**config.mk**
```make
export PLATFORM = asap7
export DESIGN_NAME = bottle_count_scan
export DESIGN_NICKNAME = d
export VERILOG_FILES = /design/src/rtl/bottle_count_scan_pkg.sv /design/src/rtl/bottle_count_scan_sensor_debounce.sv /design/src/rtl/bottle_count_scan.sv
export SDC_FILE = /design/constraint.sdc
export NUM_CORES = 1
export LEC_CHECK = 0
export ABC_AREA = 1
export BUFFER_PORTS_ARGS = -buffer_cell BUFx3_ASAP7_75t_R
export CAP_MARGIN = 20
export CORE_ASPECT_RATIO = 1.75
export CORE_MARGIN = 1
export CORE_UTILIZATION = 25
export CORNER = TC
export CTS_BUF_LIST = BUFx4_ASAP7_75t_R BUFx8_ASAP7_75t_R
export CTS_CLUSTER_DIAMETER = 50
export CTS_CLUSTER_SIZE = 28
export DETAILED_ROUTE_END_ITERATION = 12
export GPL_ROUTABILITY_DRIVEN = 0
export SYNTH_ARGS = -nofsm -noshare
export SYNTH_HDL_FRONTEND = slang
export SYNTH_SLANG_ARGS = --single-unit
```
**constraint.sdc**
```tcl
# times in ps, capacitances in fF
create_clock -name clk -period 390 [get_ports clk]
set_input_delay 78 -clock clk [delete_from_list [all_inputs] [get_ports clk]]
set_output_delay 78 -clock clk [all_outputs]
set_load 5 [all_outputs]
```
**src/rtl/bottle_count_scan_pkg.sv**
```systemverilog
// Shared constants and BCD helper for the bottle counter / display scanner.
package bottle_count_scan_pkg;

    localparam logic [1:0] DIG_BOT_ONES = 2'd0;
    localparam logic [1:0] DIG_BOT_TENS = 2'd1;
    localparam logic [1:0] DIG_BOX_ONES = 2'd2;
    localparam logic [1:0] DIG_BOX_TENS = 2'd3;

    localparam logic [3:0] DIG_EN_RST = 4'b1110;
    localparam logic [3:0] BCD_MAX    = 4'd9;

    // Two-digit BCD increment; bit 8 is the carry out of 99 -> 00.
    function automatic logic [8:0] bcd2_inc(input logic [7:0] v);
        logic [3:0] lo;
        logic [3:0] hi;
        logic       c;
        lo = v[3:0];
        hi = v[7:4];
        c  = 1'b0;
        if (lo == BCD_MAX) begin
            lo = 4'd0;
            if (hi == BCD_MAX) begin
                hi = 4'd0;
                c  = 1'b1;
            end else begin
                hi = hi + 4'd1;
            end
        end else begin
            lo = lo + 4'd1;
        end
        return {c, hi, lo};
    endfunction

endpackage

```
**src/rtl/bottle_count_scan_sensor_debounce.sv**
```systemverilog
// Two-flop synchronizer plus stability-count debouncer for the bottle sensor.
module bottle_count_scan_sensor_debounce #(
    parameter int DEBOUNCE_CYCLES = 16
) (
    input  logic clk,
    input  logic rst_n,
    input  logic sensor_i,
    output logic db_o
);

    localparam int               CNT_W    = $clog2(DEBOUNCE_CYCLES);
    localparam logic [CNT_W-1:0] CNT_LAST = CNT_W'(DEBOUNCE_CYCLES - 1);

    logic [1:0]       sync_q;
    logic             db_q;
    logic [CNT_W-1:0] cnt_q;
    logic             s_sync;

    assign s_sync = sync_q[1];
    assign db_o   = db_q;

    always_ff @(posedge clk or negedge rst_n) begin
        if (!rst_n) begin
            sync_q <= 2'b00;
            db_q   <= 1'b0;
            cnt_q  <= '0;
        end else begin
            sync_q <= {sync_q[0], sensor_i};
            if (s_sync == db_q) begin
                cnt_q <= '0;
            end else if (cnt_q == CNT_LAST) begin
                // This is the last of the required consecutive disagreeing samples.
                db_q  <= s_sync;
                cnt_q <= '0;
            end else begin
                cnt_q <= cnt_q + CNT_W'(1);
            end
        end
    end

endmodule

```
**src/rtl/bottle_count_scan.sv**
```systemverilog
// Bottle/box BCD counter with a 4-digit multiplexed BCD display scanner.
// Optional build macro BLANK_LEADING_ZERO_EN darkens zero tens digits.
module bottle_count_scan
    import bottle_count_scan_pkg::*;
#(
    parameter int DEBOUNCE_CYCLES = 16,
    parameter int BOX_SIZE        = 12,
    parameter int SCAN_DIV        = 1000
) (
    input  logic       clk,
    input  logic       rst_n,
    input  logic       sensor,
    input  logic       enable,
    input  logic       clear,
    output logic [7:0] bottles_bcd,
    output logic [7:0] boxes_bcd,
    output logic       box_full,
    output logic       box_ovf,
    output logic [3:0] bcd,
    output logic [3:0] dig_en_n
);

    localparam int               DIV_W    = $clog2(SCAN_DIV);
    localparam logic [DIV_W-1:0] DIV_LAST = DIV_W'(SCAN_DIV - 1);
    localparam logic [7:0]       BOX_LAST = {4'((BOX_SIZE - 1) / 10), 4'((BOX_SIZE - 1) % 10)};

    logic             db;
    logic             db_prev_q;
    logic             enable_q;
    logic             evt;
    logic [7:0]       bottles_q, bottles_d;
    logic [7:0]       boxes_q, boxes_d;
    logic             full_q, full_d;
    logic             ovf_q, ovf_d;
    logic [8:0]       bot_inc, box_inc;
    logic [DIV_W-1:0] div_q, div_d;
    logic [1:0]       idx_q, idx_d;
    logic [3:0]       bcd_q, bcd_d;
    logic [3:0]       en_q, en_d;
    logic             adv;

    bottle_count_scan_sensor_debounce #(
        .DEBOUNCE_CYCLES(DEBOUNCE_CYCLES)
    ) u_sensor_debounce (
        .clk     (clk),
        .rst_n   (rst_n),
        .sensor_i(sensor),
        .db_o    (db)
    );

    // enable_q is enable as sampled on the edge where db rose.
    assign evt     = db & ~db_prev_q & enable_q;
    assign bot_inc = bcd2_inc(bottles_q);
    assign box_inc = bcd2_inc(boxes_q);

    always_comb begin
        bottles_d = bottles_q;
        boxes_d   = boxes_q;
        ovf_d     = ovf_q;
        full_d    = 1'b0;
        if (clear) begin
            bottles_d = 8'h00;
            boxes_d   = 8'h00;
            ovf_d     = 1'b0;
        end else if (evt) begin
            if (bottles_q == BOX_LAST) begin
                bottles_d = 8'h00;
                boxes_d   = box_inc[7:0];
                full_d    = 1'b1;
                if (box_inc[8]) ovf_d = 1'b1;
            end else begin
                bottles_d = bot_inc[7:0];
            end
        end
    end

    always_comb begin
        adv   = (div_q == DIV_LAST);
        div_d = adv ? '0 : div_q + DIV_W'(1);
        idx_d = adv ? idx_q + 2'd1 : idx_q;
        bcd_d = bcd_q;
        en_d  = en_q;
        if (adv) begin
            case (idx_d)
                DIG_BOT_ONES: bcd_d = bottles_q[3:0];
                DIG_BOT_TENS: bcd_d = bottles_q[7:4];
                DIG_BOX_ONES: bcd_d = boxes_q[3:0];
                default:      bcd_d = boxes_q[7:4];
            endcase
            en_d = ~(4'b0001 << idx_d);
`ifdef BLANK_LEADING_ZERO_EN
            if ((idx_d == DIG_BOT_TENS && bottles_q[7:4] == 4'd0) ||
                (idx_d == DIG_BOX_TENS && boxes_q[7:4] == 4'd0))
                en_d = 4'b1111;
`endif
        end
    end

    always_ff @(posedge clk or negedge rst_n) begin
        if (!rst_n) begin
            db_prev_q <= 1'b0;
            enable_q  <= 1'b0;
            bottles_q <= 8'h00;
            boxes_q   <= 8'h00;
            full_q    <= 1'b0;
            ovf_q     <= 1'b0;
            div_q     <= '0;
            idx_q     <= DIG_BOT_ONES;
            bcd_q     <= 4'h0;
            en_q      <= DIG_EN_RST;
        end else begin
            db_prev_q <= db;
            enable_q  <= enable;
            bottles_q <= bottles_d;
            boxes_q   <= boxes_d;
            full_q    <= full_d;
            ovf_q     <= ovf_d;
            div_q     <= div_d;
            idx_q     <= idx_d;
            bcd_q     <= bcd_d;
            en_q      <= en_d;
        end
    end

    assign bottles_bcd = bottles_q;
    assign boxes_bcd   = boxes_q;
    assign box_full    = full_q;
    assign box_ovf     = ovf_q;
    assign bcd         = bcd_q;
    assign dig_en_n    = en_q;

endmodule

```
**asap7_excerpts/config.mk**
```make
# Some lines of asap7/config.mk
# A value set with ?= is a default, which the design's own settings replace.
export DONT_USE_CELLS          = *x1p*_ASAP7* *xp*_ASAP7*
export DONT_USE_CELLS          += SDF* ICG*
export IO_PLACER_H             ?= M4
export IO_PLACER_V             ?= M5
export MIN_ROUTING_LAYER       ?= M2
export MIN_CLK_ROUTING_LAYER   ?= M4
export MAX_ROUTING_LAYER       ?= M7
```
**asap7_excerpts/tech.lef**
```lef
# Some lines of asap7/lef/asap7_tech_1x_201209.lef
LAYER M1
  TYPE ROUTING ;
  DIRECTION VERTICAL ;
  PITCH 0.036 ;
  WIDTH 0.018 ;
END M1
LAYER M2
  TYPE ROUTING ;
  DIRECTION HORIZONTAL ;
  WIDTH 0.018 ;
  PITCH 0.045 0.036 ;
END M2
LAYER M3
  TYPE ROUTING ;
  DIRECTION VERTICAL ;
  PITCH 0.036 ;
  WIDTH 0.018 ;
END M3
LAYER M4
  TYPE ROUTING ;
  DIRECTION HORIZONTAL ;
  PITCH 0.048 ;
  WIDTH 0.024 ;
END M4
LAYER M5
  TYPE ROUTING ;
  DIRECTION VERTICAL ;
  PITCH 0.048 ;
  WIDTH 0.024 ;
END M5
LAYER M6
  TYPE ROUTING ;
  DIRECTION HORIZONTAL ;
  PITCH 0.064 ;
  WIDTH 0.032 ;
END M6
LAYER M7
  TYPE ROUTING ;
  DIRECTION VERTICAL ;
  PITCH 0.064 ;
  WIDTH 0.032 ;
  TYPE ROUTING ;
  DIRECTION VERTICAL ;
END M7
# Some lines of asap7/lef/asap7sc7p5t_28_R_1x_220121a.lef
SITE asap7sc7p5t
  CLASS CORE ;
  SIZE 0.054 BY 0.270 ;
END asap7sc7p5t
```
**asap7_excerpts/setRC.tcl**
```tcl
# Some lines of asap7/setRC.tcl
# kohm/um and fF/um, for estimates until the routed wires are extracted.
set_layer_rc -layer M2 -resistance 4.62311E-02 -capacitance 1.84542E-01
set_layer_rc -layer M3 -resistance 3.63251E-02 -capacitance 1.53955E-01
set_layer_rc -layer M4 -resistance 2.03083E-02 -capacitance 1.89434E-01
set_layer_rc -layer M5 -resistance 1.93005E-02 -capacitance 1.71593E-01
set_layer_rc -layer M6 -resistance 1.18619E-02 -capacitance 1.76146E-01
set_layer_rc -layer M7 -resistance 1.25311E-02 -capacitance 1.47030E-01
set_wire_rc -signal -resistance 3.23151E-02 -capacitance 1.73323E-01
set_wire_rc -clock -resistance 5.13971E-02 -capacitance 1.44549E-01
```
**asap7_excerpts/cells.lib**
```liberty
/* An excerpt, not the whole library; the values are those that the flow read. It holds, for a
   selection of cell families, the type with the most instances after synthesis of run 1. It also
   covers part of the worst setup path after layout of run 1. Delay tables are given for some arcs
   of that path. Further tables are examples, with their first few index points only. All files have
   the units and conditions of the first. Everything else is left out. */
/* asap7/lib/NLDM/asap7sc7p5t_AO_RVT_TT_nldm_211120.lib.gz */
library (asap7sc7p5t_AO_RVT_TT_nldm_211120) {
  delay_model : table_lookup;
  capacitive_load_unit (1,ff);
  leakage_power_unit : "1pW";
  time_unit : "1ps";
  voltage_unit : "1V";
  nom_temperature : 25;
  nom_voltage : 0.7;
  operating_conditions (PVT_0P7V_25C) {
    process : 1;
    temperature : 25;
    voltage : 0.7;
  }
  cell (AOI21x1_ASAP7_75t_R) {
    area : 0.11664;
    leakage_power () {
      value : 126.959;
    }
    pin (Y) {
      direction : output;
      function : "(!A1 * !B) + (!A2 * !B)";
    }
    pin (A1) {
      direction : input;
      capacitance : 1.11252;
      rise_capacitance : 1.09883;
      fall_capacitance : 1.11252;
    }
    pin (A2) {
      direction : input;
      capacitance : 0.963289;
      rise_capacitance : 0.963289;
      fall_capacitance : 0.962465;
    }
    pin (B) {
      direction : input;
      capacitance : 1.13437;
      rise_capacitance : 1.13437;
      fall_capacitance : 1.1324;
    }
  }
}
/* asap7/lib/NLDM/asap7sc7p5t_INVBUF_RVT_TT_nldm_220122.lib.gz */
library (asap7sc7p5t_INVBUF_RVT_TT_nldm_211120) {
  lu_table_template (delay_template_7x7_x1) {
    variable_1 : input_net_transition;
    variable_2 : total_output_net_capacitance;
  }
  cell (BUFx3_ASAP7_75t_R) {
    area : 0.08748;
    pin (Y) {
      direction : output;
      function : "A";
      timing () {
        related_pin : "A";
        timing_sense : positive_unate;
        timing_type : combinational;
        cell_rise (delay_template_7x7_x1) {
          index_1 ("5, 10, 20, 40, 80, 160, 320");
          index_2 ("1.44, 2.88, 5.76, 11.52, 23.04, 46.08, 92.16");
          values ( \
            "15.3359, 17.743, 21.9643, 29.8402, 45.2127, 75.7325, 136.685", \
            "17.108, 19.5031, 23.7218, 31.6066, 46.9681, 77.5072, 138.462", \
            "20.3993, 22.7706, 26.961, 34.7612, 50.1283, 80.6707, 141.619", \
            "25.6271, 28.069, 32.3295, 40.228, 55.5787, 85.9752, 146.954", \
            "32.6833, 35.2581, 39.5581, 47.4627, 62.842, 93.3083, 154.336", \
            "41.9449, 44.8229, 49.3642, 57.2867, 72.6131, 103.187, 164.469", \
            "53.6869, 56.99, 62.0785, 70.2437, 85.4655, 115.86, 176.886" \
          );
        }
      }
    }
    pin (A) {
      direction : input;
      capacitance : 0.62959;
      rise_capacitance : 0.62959;
      fall_capacitance : 0.629566;
    }
  }
  cell (INVx1_ASAP7_75t_R) {
    area : 0.04374;
    leakage_power () {
      value : 51.1588;
    }
    pin (Y) {
      direction : output;
      function : "!A";
      timing () {
        related_pin : "A";
        timing_sense : negative_unate;
        timing_type : combinational;
        cell_rise (delay_template_7x7_x1) {
          index_1 ("5, 10, 20, 40, 80, 160, 320");
          index_2 ("0.72, 1.44, 2.88, 5.76, 11.52, 23.04, 46.08");
          values ( \
            "6.90715, 9.84125, 15.5755, 26.9756, 49.6911, 95.0852, 185.841", \
            "8.69936, 11.6159, 17.3129, 28.738, 51.4415, 96.774, 187.526", \
            "11.5932, 15.2686, 21.1646, 32.4575, 55.0418, 100.506, 191.151", \
            "15.6899, 20.6986, 28.2361, 39.9619, 62.513, 107.798, 198.791", \
            "21.0838, 28.1233, 38.7407, 54.3196, 77.9532, 123.03, 213.516", \
            "28.5652, 38.3047, 53.061, 74.7708, 106.1, 154.007, 243.749", \
            "38.8422, 52.0426, 72.259, 102.852, 146.785, 210.057, 305.864" \
          );
        }
      }
    }
    pin (A) {
      direction : input;
      capacitance : 0.619928;
      rise_capacitance : 0.619928;
      fall_capacitance : 0.619647;
    }
  }
}
/* asap7/lib/NLDM/asap7sc7p5t_SEQ_RVT_TT_nldm_220123.lib */
library (asap7sc7p5t_SEQ_RVT_TT_nldm_220123) {
  power_lut_template (passive_power_template_7x1) {
    variable_1 : input_transition_time;
  }
  cell (DFFASRHQNx1_ASAP7_75t_R) {
    area : 0.37908;
    leakage_power () {
      value : 288.555;
    }
    pin (QN) {
      direction : output;
      function : "IQN";
    }
    pin (CLK) {
      direction : input;
      capacitance : 0.462899;
      rise_capacitance : 0.462899;
      fall_capacitance : 0.461096;
      internal_power () {
        when : "(!D * !RESETN * !SETN * !QN)";
        rise_power (passive_power_template_7x1) {
          index_1 ("5, 10, 20");
          values ( \
            "0.267014, 0.264108, 0.259228" \
          );
        }
      }
    }
    pin (D) {
      direction : input;
      capacitance : 0.561679;
      rise_capacitance : 0.561679;
      fall_capacitance : 0.558755;
    }
    pin (RESETN) {
      direction : input;
      capacitance : 0.73979;
      rise_capacitance : 0.73979;
      fall_capacitance : 0.737324;
    }
    pin (SETN) {
      direction : input;
      capacitance : 1.07945;
      rise_capacitance : 1.07724;
      fall_capacitance : 1.07945;
    }
    ff (IQN,IQNN) {
      clear : "!SETN";
      clocked_on : "CLK";
      next_state : "!D";
      preset : "!RESETN";
    }
  }
}
/* asap7/lib/NLDM/asap7sc7p5t_SIMPLE_RVT_TT_nldm_211120.lib.gz */
library (asap7sc7p5t_SIMPLE_RVT_TT_nldm_211120) {
  cell (NAND2x1_ASAP7_75t_R) {
    area : 0.08748;
    leakage_power () {
      value : 91.2355;
    }
    pin (Y) {
      direction : output;
      function : "(!A) + (!B)";
    }
    pin (A) {
      direction : input;
      capacitance : 0.990183;
      rise_capacitance : 0.990183;
      fall_capacitance : 0.953971;
    }
    pin (B) {
      direction : input;
      capacitance : 0.990331;
      rise_capacitance : 0.988843;
      fall_capacitance : 0.990331;
    }
  }
  cell (NOR2x1_ASAP7_75t_R) {
    area : 0.08748;
    leakage_power () {
      value : 82.0628;
    }
    pin (Y) {
      direction : output;
      function : "(!A * !B)";
    }
    pin (A) {
      direction : input;
      capacitance : 1.00136;
      rise_capacitance : 0.963743;
      fall_capacitance : 1.00136;
    }
    pin (B) {
      direction : input;
      capacitance : 1.01718;
      rise_capacitance : 1.01718;
      fall_capacitance : 1.01471;
    }
  }
}
```
# The excerpt's cells in the synthesized netlist of run 1
[synth_cells_by_type] cell="DFFASRHQNx1" n=47 total_area_um2=17.817
[synth_cells_by_type] cell="INVx1" n=39 total_area_um2=1.706
[synth_cells_by_type] cell="NOR2x1" n=27 total_area_um2=2.362
[synth_cells_by_type] cell="NAND2x1" n=17 total_area_um2=1.487
[synth_cells_by_type] cell="AOI21x1" n=16 total_area_um2=1.866
[synth_cells_by_type] cell="BUFx3" n=1 total_area_um2=0.087
[synth_cells_by_type] cell="other types (27)" n=124 total_area_um2=14.522
[synth_cells_by_type] cell="total" n=271 total_area_um2=39.847

# Slew, load and delay along the final worst setup path of run 1
# Extracted parasitics: loads include the wires, and delays are computed at the effective capacitance, not at the whole load.
[layout_launch] path_kind="reg2out" launch_clock_arrival_ps=59.7
[layout_arcs] cell="DFFASRHQNx1" arc="CLK to QN" edges="rise to fall" input_wire_delay_ps=0.0 input_transition_ps=29.9 fanout=5 output_load_fF=4.88 arc_delay_ps=83.9
[layout_arcs] cell="INVx1" arc="A to Y" edges="fall to rise" input_wire_delay_ps=0.8 input_transition_ps=54.4 fanout=4 output_load_fF=3.52 arc_delay_ps=34.8
[layout_arcs] cell="BUFx3" arc="A to Y" edges="rise to rise" input_wire_delay_ps=0.3 input_transition_ps=43.4 fanout=1 output_load_fF=6.23 arc_delay_ps=33.0
[layout_capture] arrival_time_ps=214.0 required_time_ps=312.0 slack_ps=98.0

==> results of run 1 <==
==> stage by stage <==
step	hold slack [ps]	utilization	setup slack [ps]
2_1_floorplan	46.6	-	114
3_3_place_gp	48.3	0.303	103
3_5_place_dp	49.2	0.303	96.6
4_1_cts	11.2	0.308	97.8
5_1_grt	8.77	0.308	86.3
6_report	12.0	0.308	98.0
==> power groups by stage <==
stage / clock (uW) / combinational (uW) / sequential (uW)
global placement: 0 / 52.9 / 106
CTS: 83.3 / 53.3 / 103
detailed placement: 0 / 53.1 / 106
global route: 86.3 / 55.8 / 103
floorplan: 0 / 38.7 / 105
finish: 81.8 / 52.6 / 103
==> worst paths after layout <==
| kind | to | depth (start not counted) | slack (ps) |
|---|---|---|---|
| setup / recovery | boxes_bcd[0] | 2 | 98 |
| hold / removal | u_sensor_debounce.sync_q[0] | 1 | 12 |
| setup reg to reg | boxes_bcd[4] | 8 | 101 |
| hold reg to reg | u_sensor_debounce.sync_q[1] | 1 | 47 |
| max in group asynchronous | bcd[3] | 2 | 281 |
| min in group asynchronous | u_sensor_debounce.cnt_q[2] | 1 | 26 |
==> synthesized netlist by cell type <==
master                   instances  area share
INVx4_ASAP7_75t_R                2      0.0044
OA21x2_ASAP7_75t_R               9       0.023
NOR2x1_ASAP7_75t_R              27       0.059
AO21x2_ASAP7_75t_R               2      0.0051
XNOR2x2_ASAP7_75t_R              1      0.0040
NAND3x2_ASAP7_75t_R              1      0.0073
INVx1_ASAP7_75t_R               39       0.043
DFFASRHQNx1_ASAP7_75t_R         47        0.45
AND2x4_ASAP7_75t_R               2      0.0073
BUFx2_ASAP7_75t_R                2      0.0037
BUFx3_ASAP7_75t_R                1      0.0022
AND3x1_ASAP7_75t_R              16       0.035
NOR3x1_ASAP7_75t_R              10       0.040
INVx3_ASAP7_75t_R                1      0.0018
OAI21x1_ASAP7_75t_R              5       0.015
AOI21x1_ASAP7_75t_R             16       0.047
NOR2x2_ASAP7_75t_R               8       0.029
AND4x1_ASAP7_75t_R               3      0.0077
TIEHIx1_ASAP7_75t_R              1      0.0011
AND2x2_ASAP7_75t_R              14       0.031
AOI22x1_ASAP7_75t_R              1      0.0037
OAI22x1_ASAP7_75t_R              1      0.0037
NAND3x1_ASAP7_75t_R              3       0.012
NAND2x2_ASAP7_75t_R              4       0.015
OR3x1_ASAP7_75t_R                6       0.013
BUFx6f_ASAP7_75t_R               1      0.0037
XOR2x2_ASAP7_75t_R               7       0.028
INVx2_ASAP7_75t_R                5      0.0073
NAND2x1_ASAP7_75t_R             17       0.037
BUFx16f_ASAP7_75t_R              1      0.0080
OR4x1_ASAP7_75t_R                1      0.0026
AO21x1_ASAP7_75t_R              13       0.029
AO31x2_ASAP7_75t_R               4       0.023
==> state kept, by name, summed over array words and instances, names as in the netlist <==
name,flops
div_q,10
bottles_bcd,8
boxes_bcd,8
bcd,4
dig_en_n,4
u_sensor_debounce.cnt_q,4
idx_q,2
u_sensor_debounce.sync_q,2
box_full,1
box_ovf,1
db_prev_q,1
enable_q,1
u_sensor_debounce.db_o,1
==> layer usage <==
metal | wire length (microns) | track usage | vias up
M1 | - | - | 970
M2 | 242 | 0.0802 | 1386
M3 | 434 | 0.105 | 75
M4 | 34 | 0.0112 | 21
M5 | 24 | 0.0158 | 0
M6 | 0 | 0 | 0
M7 | 0 | 0 | -
==> cells by family after synthesis <==
family / count (synthesis) / synth area share
other: 1 / 0.00110
flip-flops: 47 / 0.447
AND/OR/NAND/NOR: 112 / 0.297
AO/OA/AOI/OAI: 51 / 0.149
XOR/XNOR: 8 / 0.0322
buffers and inverters: 52 / 0.0739
==> area by class of cell <==
type                            count  area, sq um  area share
Multi-Input combinational cell    171         19.0       0.395
Clock buffer                        5        0.510      0.0106
Tap cell                          122         3.56      0.0738
Timing Repair Buffer               31         2.71      0.0562
Clock inverter                      3        0.292     0.00605
Tie cell                           47         2.06      0.0426
Sequential cell                    47         17.8       0.369
Inverter                           47         2.25      0.0466
==> worst register-to-register path, delay by kind of cell (launching register included) <==
kind / cells / stage delay (ps)
buffers and inverters: 1 / 21
AOI/OAI and AO/OA: 2 / 57
DFF: 1 / 85
and+or+nand+nor: 5 / 111
==> metrics.log, run 1 <==
INFO  metric cts.sinks = 47
INFO  metric ir_drop = 1.76 mV
INFO  metric max_freq = 3420 MHz
INFO  metric power.clock.fraction = 0.345
INFO  metric global_route.usage.total = 0.0442
INFO  metric die-height = 18.7 microns
INFO  metric antenna_left = 0
INFO  metric timing.hold.worst.start = sensor
INFO  metric worstSetupStartpointType = register
INFO  metric starting_density = 0.255
INFO  metric drt-vias-per-instance = 5.18
INFO  metric routedWlPerCell = 1.55 microns
INFO  metric timing_hold_violations_final = 0
INFO  metric combPwrFrac = 0.222
INFO  metric post_route_cells_drive_above_1_share = 0.282
INFO  metric io-pin-count = 31
INFO  metric fin_setup_tns = 0 ps
INFO  metric fin_crit_sh = 0.749
INFO  metric final_nets = 355
INFO  metric finalSetupViolCount = 0
INFO  metric timing.critical_path.cells = INVx1, BUFx3
INFO  metric placedInstanceArea = 47.4 sq um
INFO  metric area_of_the_mapped_netlist = 39.8 sq um
INFO  metric final_design_area_no_fill = 48.2 sq um
INFO  metric netlist-cell-type-count = 33
INFO  metric outcome = finished, final reports clean
INFO  metric internal_pwr_total = 142 uW
INFO  metric antenna_cells_inserted = 0
INFO  metric cts-buffers-inserted = 5
INFO  metric vias = 2452
INFO  metric postCtsSetupBuffers = 0
INFO  metric port_buffers = 30
INFO  metric slew_headroom = 0.639
INFO  metric p_switching = 95.1 uW
INFO  metric seq_area_frac_synth = 0.447
INFO  metric first_global_vias = 2432
INFO  metric max-cap-violations = 0
INFO  metric p_leak = 0.0351 uW
INFO  metric cts.htree.levels = 2
INFO  metric layout-area-overhead-vs-synth = 21.0%
INFO  metric width_of_the_die = 11.5 microns
INFO  metric unrepaired_setup_endpoints_after_global_routing = no
INFO  metric routed_wl = 735 microns
INFO  metric hold_buffers = 0
INFO  metric fp.dieArea = 216 sq um
INFO  metric synth_area_per_cell = 0.147 sq um
INFO  metric grt_pass1_wl = 1.21 mm
INFO  metric critPathTopFamily = flip-flops
INFO  metric hold_path_class = input port to register
INFO  metric finalMaxSlewViolations = 0
INFO  metric timing.critical_path.arrival = 214 ps
INFO  metric ys_ff_latch = 47
INFO  metric gr-total-overflow = 0
INFO  metric setup.worst_path.start = boxes_bcd[0]
INFO  metric row_count = 61
INFO  metric setup.worst_path.end_class = primary output
INFO  metric worstSetupPathType = register to primary output
INFO  metric power.density_cell_area = 4910 nW/um^2
INFO  metric cts_tree = built
INFO  metric reg_power_frac = 0.433
INFO  metric drc_errors = 0
INFO  metric cpPeakStageDelay = 84 ps
INFO  metric number_of_cells_produced_by_synthesis = 271
INFO  metric clkLatencyLatePin = 60 ps
INFO  metric slowest_stage = DFFASRHQNx1_ASAP7_75t_R
INFO  metric clkSlewWorstSetupHoldPaths = 30 ps
INFO  metric detailedRoute.firstPassIterationCount = 2
INFO  metric core = 157 sq um
INFO  metric mostFrequentLayoutCells = 47 x DFFASRHQNx1_ASAP7_75t_R, 47 x TIEHIx1_ASAP7_75t_R, 39 x INVx1_ASAP7_75t_R
INFO  metric total_power = 237 uW
INFO  metric min_tclk_post_route = 292 ps
INFO  metric tightest_slew = 116 ps
INFO  metric warning_count_from_the_yosys_run = 1
INFO  metric cts.path.max_buffers = 2
INFO  metric detail_route.iter0.violations = 28
INFO  metric stdcell_count = 473
INFO  metric grt_max_degree = 36
INFO  metric path_max_fanout = 5
INFO  metric cts_resized = 0
INFO  metric dp_hpwl = 593 microns
INFO  metric cp_num_buf_inv = 2
INFO  metric numPlacedInstances = 465
INFO  metric final.fill_count = 744
INFO  metric timing.clock.skew = 3.89 ps
INFO  metric r2r_start = bottles_bcd[1]
INFO  metric worst-endpoint-required = 312 ps
INFO  metric cts.root.buffer_cell = BUFx4_ASAP7_75t_R
INFO  metric switching_power_share_of_the_total = 0.401
Note: power is estimated with default switching activity, not from simulation.
==> inputs of run 2 (changes only) <==
==> constraint.sdc (replaced) <==
# times in ps, capacitances in fF
create_clock -name clk -period 250 [get_ports clk]
set_input_delay 50 -clock clk [delete_from_list [all_inputs] [get_ports clk]]
set_output_delay 50 -clock clk [all_outputs]
set_load 5 [all_outputs]
==> run 2 against run 1 <==
The run now ends with setup timing unresolved. Routed wire length rose by 6.8%. Cell count rose by 15%. Non-clock buffer count rose by 72. Highest routed layer unchanged. Cell area rose by 16%. Sequential power rose by 50%. Global-route usage rose by 0.17 points. Register-to-register slack got worse by 120 ps. Via count rose by 13%. Worst hold slack improved by 2.5 ps. Core utilization rose by 4.9 points. Sequential share of layout area fell by 5.0 points.
==> metrics.log, run 2 (synthesis gave the netlist of run 1 again) <==
INFO  metric timing_hold_violations_final = 0
INFO  metric routed-wl-m3 = 471 microns
INFO  metric switching_power_share_of_the_total = 0.384
INFO  metric cts_tree = built
INFO  metric final_util = 0.357
INFO  metric max_freq = 3770 MHz
INFO  metric cts-buffers-inserted = 5
INFO  metric max-cap-violations = 0
INFO  metric antenna_left = 0
INFO  metric detail_route.iter0.violations = 30
INFO  metric reg2regPathDepth = 8
INFO  metric timing.clock.skew = 4.52 ps
INFO  metric drc_errors = 0
INFO  metric core = 157 sq um
INFO  metric unrepaired_setup_endpoints_after_global_routing = yes
INFO  metric largest_register = div_q
INFO  metric clkSlewWorstSetupHoldPaths = 31 ps
INFO  metric finalMaxSlewViolations = 0
INFO  metric outcome = finished, violations left
INFO  metric row_count = 61
INFO  metric io-pin-count = 31
INFO  metric routed-wl-m4 = 44 microns
INFO  metric worst-endpoint-required = 293 ps
INFO  metric ir_drop = 2.59 mV
INFO  metric power.clock.fraction = 0.308
INFO  metric grt_max_degree = 34
INFO  metric setup.worst_path.end_class = register
INFO  metric finalWorstSetupSlack = -15.0 ps
INFO  metric layout-area-overhead-vs-synth = 40.1%
INFO  metric cpPeakStageDelay = 78 ps
INFO  metric internal_pwr_total = 252 uW
INFO  metric fin_crit_sh = 1.06
INFO  metric starting_density = 0.255
INFO  metric stdcell_count = 545
INFO  metric drt-vias-per-instance = 5.06
INFO  metric vias = 2759
INFO  metric slew_headroom = 0.643
INFO  metric detail_route.wirelength.m2 = 249 microns
INFO  metric r2r_start = div_q[4]
INFO  metric hold_path_class = input port to asynchronous set/reset pin
INFO  metric worstSetupPathType = register to register
INFO  metric cts.path.max_buffers = 2
INFO  metric largest_register_ff_count = 10
INFO  metric numPlacedInstances = 508
INFO  metric cts.root.buffer_cell = BUFx4_ASAP7_75t_R
INFO  metric global_route.usage.total = 0.0459
INFO  metric reg2reg_slack = -15 ps
INFO  metric routedWlPerCell = 1.44 microns
INFO  metric gr-total-overflow = 0
INFO  metric die-height = 18.7 microns
INFO  metric timing.critical_path.cells = NAND3x1, NOR2x2, AOI21x1, NOR2x2, BUFx6f, NOR3x1, NOR2x1, AOI21x1
INFO  metric final.fill_count = 763
INFO  metric finalSetupViolCount = 17
INFO  metric mostFrequentLayoutCells = 86 x BUFx3_ASAP7_75t_R, 47 x DFFASRHQNx1_ASAP7_75t_R, 47 x TIEHIx1_ASAP7_75t_R
INFO  metric timing.critical_path.arrival = 308 ps
INFO  metric worstReg2RegEnd = bcd[1]
INFO  metric width_of_the_die = 11.5 microns
INFO  metric final_nets = 427
INFO  metric post_route_cells_drive_above_1_share = 0.440
INFO  metric power.density_cell_area = 7330 nW/um^2
INFO  metric detailedRoute.firstPassIterationCount = 2
INFO  metric cp_num_buf_inv = 1
INFO  metric critPathTopFamily = simple AND/OR/NAND/NOR gates
INFO  metric cp.depth = 8
INFO  metric routed_wl = 785 microns
INFO  metric worstSetupStartpointType = register
INFO  metric combPwrFrac = 0.314
INFO  metric grt_pass1_wl = 1.27 mm
INFO  metric antenna_cells_inserted = 0
INFO  metric cts.sinks = 47
INFO  metric clkLatencyLatePin = 60 ps
INFO  metric cts.htree.levels = 2
INFO  metric fp.dieArea = 216 sq um
INFO  metric slowest_stage = DFFASRHQNx1_ASAP7_75t_R
INFO  metric tightest_slew = 114 ps
INFO  metric reg_power_frac = 0.378
INFO  metric first_global_vias = 2677
INFO  metric commonest_non_fill_non_tap_cell_in_the_layout = BUFx3_ASAP7_75t_R
INFO  metric path_max_fanout = 4
INFO  metric min_tclk_post_route = 265 ps
INFO  metric dp_hpwl = 629 microns
INFO  metric port_buffers = 30
INFO  metric p_leak = 0.0503 uW
INFO  metric failing_checks = setup timing
INFO  metric p_switching = 157 uW
-- run 2: worst register-to-register path: cells and delay by family, from the launching register on --
| family | cells | stage delay, ps |
|---|---|---|
| AOI/OAI and AO/OA | 2 | 34 |
| buffers and inverters | 1 | 25 |
| DFF | 1 | 78 |
| and+or+nand+nor | 5 | 111 |
-- run 2: power by group through the flow --
stage          clock (uW)  sequential (uW)  combinational, uW
6_report              126              155                129
3_5_place_dp            0              159                103
5_1_grt               135              155                135
4_1_cts               130              155                111
3_3_place_gp            0              159                103
2_1_floorplan           0              163               60.3
-- run 2: metrics by stage --
step,power (uW),instance area (sq um),setup WS [ps],hold WS [ps],TNS (ps)
2_1_floorplan,224,42.0,-26.1,23.3,-271
3_5_place_dp,263,51.5,-17.5,48.4,-153
5_1_grt,425,55.8,-23.1,15.6,-292
6_report,409,55.8,-15.0,14.5,-139
3_3_place_gp,263,51.5,-12.9,49.2,-122
4_1_cts,396,53.7,-13.0,0.488,-140
-- run 2: metal layers --
layer  up-vias  track usage  share of wire
M4          20       0.0147          0.056
M2        1540       0.0776           0.32
M3          85        0.113           0.60
M6           0            0              0
M1        1114            -              -
M7           -            0              0
M5           0       0.0152          0.024
-- run 2: what timing repair did --
item / CTS / global route
endpoints found under the hold margin: 3 / 3
hold buffers: 3 / 3
gates resized for setup: 10 / 17
pin swaps: 8 / 18
endpoints found under the setup margin: 25 / 29
setup buffers: 9 / 14
-- run 2: how the worst max path moves through the flow --
stage	from	end
floorplan	bottles_bcd[1]	boxes_bcd[1]
global placement	div_q[8]	bcd[1]
detailed placement	div_q[1]	div_q[9]
CTS	div_q[1]	div_q[9]
global route	div_q[4]	bcd[0]
finish	div_q[4]	bcd[1]
-- run 2: area by class of cell --
class / count / area, sq um / area share
clock buffers: 5 / 0.510 / 0.00914
well taps: 122 / 3.56 / 0.0637
repair buffers: 103 / 9.56 / 0.171
flip-flops and latches: 47 / 17.8 / 0.319
tie cells: 47 / 2.06 / 0.0368
multi-input cells: 171 / 19.7 / 0.352
inverters: 47 / 2.36 / 0.0423
clock inverters: 3 / 0.292 / 0.00522
==> inputs of run 3 (changes only) <==
--- a/config.mk
+++ b/config.mk
@@ -8,6 +8,8 @@
 export ABC_AREA = 1
 export BUFFER_PORTS_ARGS = -buffer_cell BUFx3_ASAP7_75t_R
 export CAP_MARGIN = 20
+export CELL_PAD_IN_SITES_DETAIL_PLACEMENT = 0
+export CELL_PAD_IN_SITES_GLOBAL_PLACEMENT = 1
 export CORE_ASPECT_RATIO = 1.75
 export CORE_MARGIN = 1
 export CORE_UTILIZATION = 25
@@ -17,6 +19,7 @@
 export CTS_CLUSTER_SIZE = 28
 export DETAILED_ROUTE_END_ITERATION = 12
 export GPL_ROUTABILITY_DRIVEN = 0
+export PLACE_DENSITY_LB_ADDON = 0.1
 export SYNTH_ARGS = -nofsm -noshare
 export SYNTH_HDL_FRONTEND = slang
 export SYNTH_SLANG_ARGS = --single-unit
==> constraint.sdc (replaced) <==
# times in ps, capacitances in fF
create_clock -name clk -period 250 [get_ports clk]
set_input_delay 37.5 -clock clk [delete_from_list [all_inputs] [get_ports clk]]
set_output_delay 37.5 -clock clk [all_outputs]
set_load 5 [all_outputs]
==> run 3 against run 2 <==
The flow still finishes with violations (setup timing). Cell area decreased by 0.34%. Setup slack improved by 2.5 ps. Global-route usage increased by 0.86 points. Combinational power decreased by 11%. Clock-buffer cell count unchanged. Via count decreased by 0.18%. Clock power about the same. Total power decreased by 2.6%. Core utilization decreased by 0.12 points. Cell count decreased by 0.18%. Critical path type unchanged. Largest power group unchanged. Highest routed layer unchanged.
==> metrics.log, run 3 (synthesis gave the netlist of run 1 again) <==
INFO  metric outcome = finished, violations left
INFO  metric failing_checks = setup timing
INFO  metric pre_cts_slack = -15.3 ps
INFO  metric antenna_left = 0
INFO  metric timing_hold_violations_final = 0
INFO  metric ir_drop = 3.00 mV
INFO  metric setup.worst_path.start = bottles_bcd[5]
INFO  metric reg2regPathDepth = 8
INFO  metric total_power = 398 uW
INFO  metric setup.worst_path.end_class = register
INFO  metric library_cell_appearing_most_often_on_the_critical_path = NOR2x2_ASAP7_75t_R
INFO  metric max-cap-violations = 0
INFO  metric routed-wl-m4 = 33 microns
INFO  metric drt-vias-per-instance = 5.06
INFO  metric final_design_area_no_fill = 55.7 sq um
INFO  metric cts.root.buffer_cell = BUFx4_ASAP7_75t_R
INFO  metric core = 157 sq um
INFO  metric slowest_stage = DFFASRHQNx1_ASAP7_75t_R
INFO  metric slew_headroom = 0.798
INFO  metric io-pin-count = 31
INFO  metric fp.dieArea = 216 sq um
INFO  metric mostFrequentLayoutCells = 87 x BUFx3_ASAP7_75t_R, 47 x DFFASRHQNx1_ASAP7_75t_R, 47 x TIEHIx1_ASAP7_75t_R
INFO  metric gr-total-overflow = 0
INFO  metric cpPeakStageDelay = 77 ps
INFO  metric finalSetupViolCount = 14
INFO  metric commonest_non_fill_non_tap_cell_in_the_layout = BUFx3_ASAP7_75t_R
INFO  metric reg2reg_slack = -12 ps
INFO  metric whs = 5.44 ps
INFO  metric timing.critical_path.arrival = 303 ps
INFO  metric starting_density = 0.255
INFO  metric post_route_cells_drive_above_1_share = 0.436
INFO  metric p_leak = 0.0493 uW
INFO  metric worstSetupPathType = register to register
INFO  metric first_global_vias = 2810
INFO  metric max_freq = 3810 MHz
INFO  metric port_buffers = 30
INFO  metric row_count = 61
INFO  metric r2r_start = bottles_bcd[5]
INFO  metric final_nets = 426
INFO  metric min_tclk_post_route = 262 ps
INFO  metric layout-area-overhead-vs-synth = 39.7%
INFO  metric clkSlewWorstSetupHoldPaths = 32 ps
INFO  metric fin_crit_sh = 1.05
INFO  metric finalMaxSlewViolations = 0
INFO  metric antenna_cells_inserted = 0
INFO  metric timing.critical_path.cells = INVx4, NOR2x2, AND2x4, AO21x2, NAND2x2, NOR2x2, BUFx6f, OAI22x1
INFO  metric routed-wl-m3 = 560 microns
INFO  metric numPlacedInstances = 519
INFO  metric hold_path_class = input port to asynchronous set/reset pin
INFO  metric cp_num_buf_inv = 2
INFO  metric multi_input_area = 19.7 sq um
INFO  metric clkLatencyLatePin = 60 ps
INFO  metric width_of_the_die = 11.5 microns
INFO  metric timing.clock.skew = 4.86 ps
INFO  metric path_max_fanout = 6
INFO  metric cts_tree = built
INFO  metric detail_route.iter0.violations = 16
INFO  metric worstSetupStartpointType = register
INFO  metric global_route.usage.total = 0.0545
INFO  metric routed_wl = 903 microns
INFO  metric final.fill_count = 811
INFO  metric stdcell_count = 544
INFO  metric worst-endpoint-required = 291 ps
INFO  metric detail_route.wirelength.m2 = 285 microns
INFO  metric tightest_slew = 64.8 ps
INFO  metric largest_register = div_q
INFO  metric drc_errors = 0
INFO  metric seq_area = 17.8 sq um
INFO  metric worstReg2RegEnd = boxes_bcd[6]
INFO  metric dp_hpwl = 725 microns
INFO  metric finalWorstSetupSlack = -12.5 ps
INFO  metric cts.htree.levels = 2
INFO  metric critPathTopFamily = simple AND/OR/NAND/NOR gates
INFO  metric routedWlPerCell = 1.66 microns
INFO  metric placedInstanceArea = 52.4 sq um
INFO  metric cts.sinks = 47
INFO  metric grt_max_degree = 25
INFO  metric detailedRoute.firstPassIterationCount = 2
INFO  metric power.density_cell_area = 7160 nW/um^2
INFO  metric unrepaired_setup_endpoints_after_global_routing = yes
INFO  metric vias = 2754
INFO  metric cts.path.max_buffers = 2
INFO  metric die-height = 18.7 microns
INFO  metric largest_register_ff_count = 10
INFO  metric grt_pass1_wl = 1.46 mm
INFO  metric cts-buffers-inserted = 5
run 3: cell types whose count changed in the layout (fill, tap and decap cells not counted), sizes merged:
cell	change
BUF	-1
CKINVDC	+1
INV	-1
run 3: worst max-delay path by stage:
stage | depth (start not counted) | slack [ps] | to
6_report | 8 | -12 | boxes_bcd[6]
5_1_grt | 8 | -22 | bcd[3]
4_1_cts | 8 | -12 | boxes_bcd[6]
3_5_place_dp | 9 | -15 | bcd[3]
3_3_place_gp | 9 | -15 | bcd[2]
2_1_floorplan | 8 | -26 | boxes_bcd[1]
run 3: where the power goes:
part           switching, uW  total [uW]  internal (uW)  leakage [uW]
clock                   84.0         127           43.3      0.000918
sequential              8.52         156            147       0.00708
combinational           65.4         115           49.9        0.0413
run 3: per-stage QoR:
stage               TNS, ps   util
floorplan              -271      -
global placement      -86.6  0.335
detailed placement     -108  0.335
CTS                    -112  0.349
global route           -281  0.356
finish                -84.6  0.356
run 3: metal layers:
metal | global-route usage | vias up | part of all wire
M2 | 0.0927 | 1551 | 0.32
M1 | - | 1111 | -
M3 | 0.139 | 71 | 0.62
M6 | 0 | 0 | 0
M7 | 0 | - | 0
M5 | 0.0164 | 0 | 0.027
M4 | 0.0110 | 21 | 0.037
run 3: worst register-to-register path: cells and delay by family, from the launching register on:
| family | cells | stage delay, ps |
|---|---|---|
| AND/OR/NAND/NOR | 4 | 78 |
| flip-flops | 1 | 77 |
| buffers and inverters | 2 | 42 |
| AO/OA/AOI/OAI | 2 | 46 |
run 3: timing repair:
item	CTS	global route
endpoints found under the setup margin	17	27
endpoints found under the hold margin	26	0
hold buffers	8	0
gates resized for setup	8	12
setup buffers	3	5
pin swaps	11	16
gates cloned	1	0
run 3: cell type report:
cell class,count,share of cell area
Multi-Input combinational cell,171,0.354
Sequential cell,47,0.320
Timing Repair Buffer,102,0.165
Tap cell,122,0.0639
Inverter,47,0.0419
Tie cell,47,0.0369
Clock buffer,5,0.00917
Clock inverter,3,0.00865
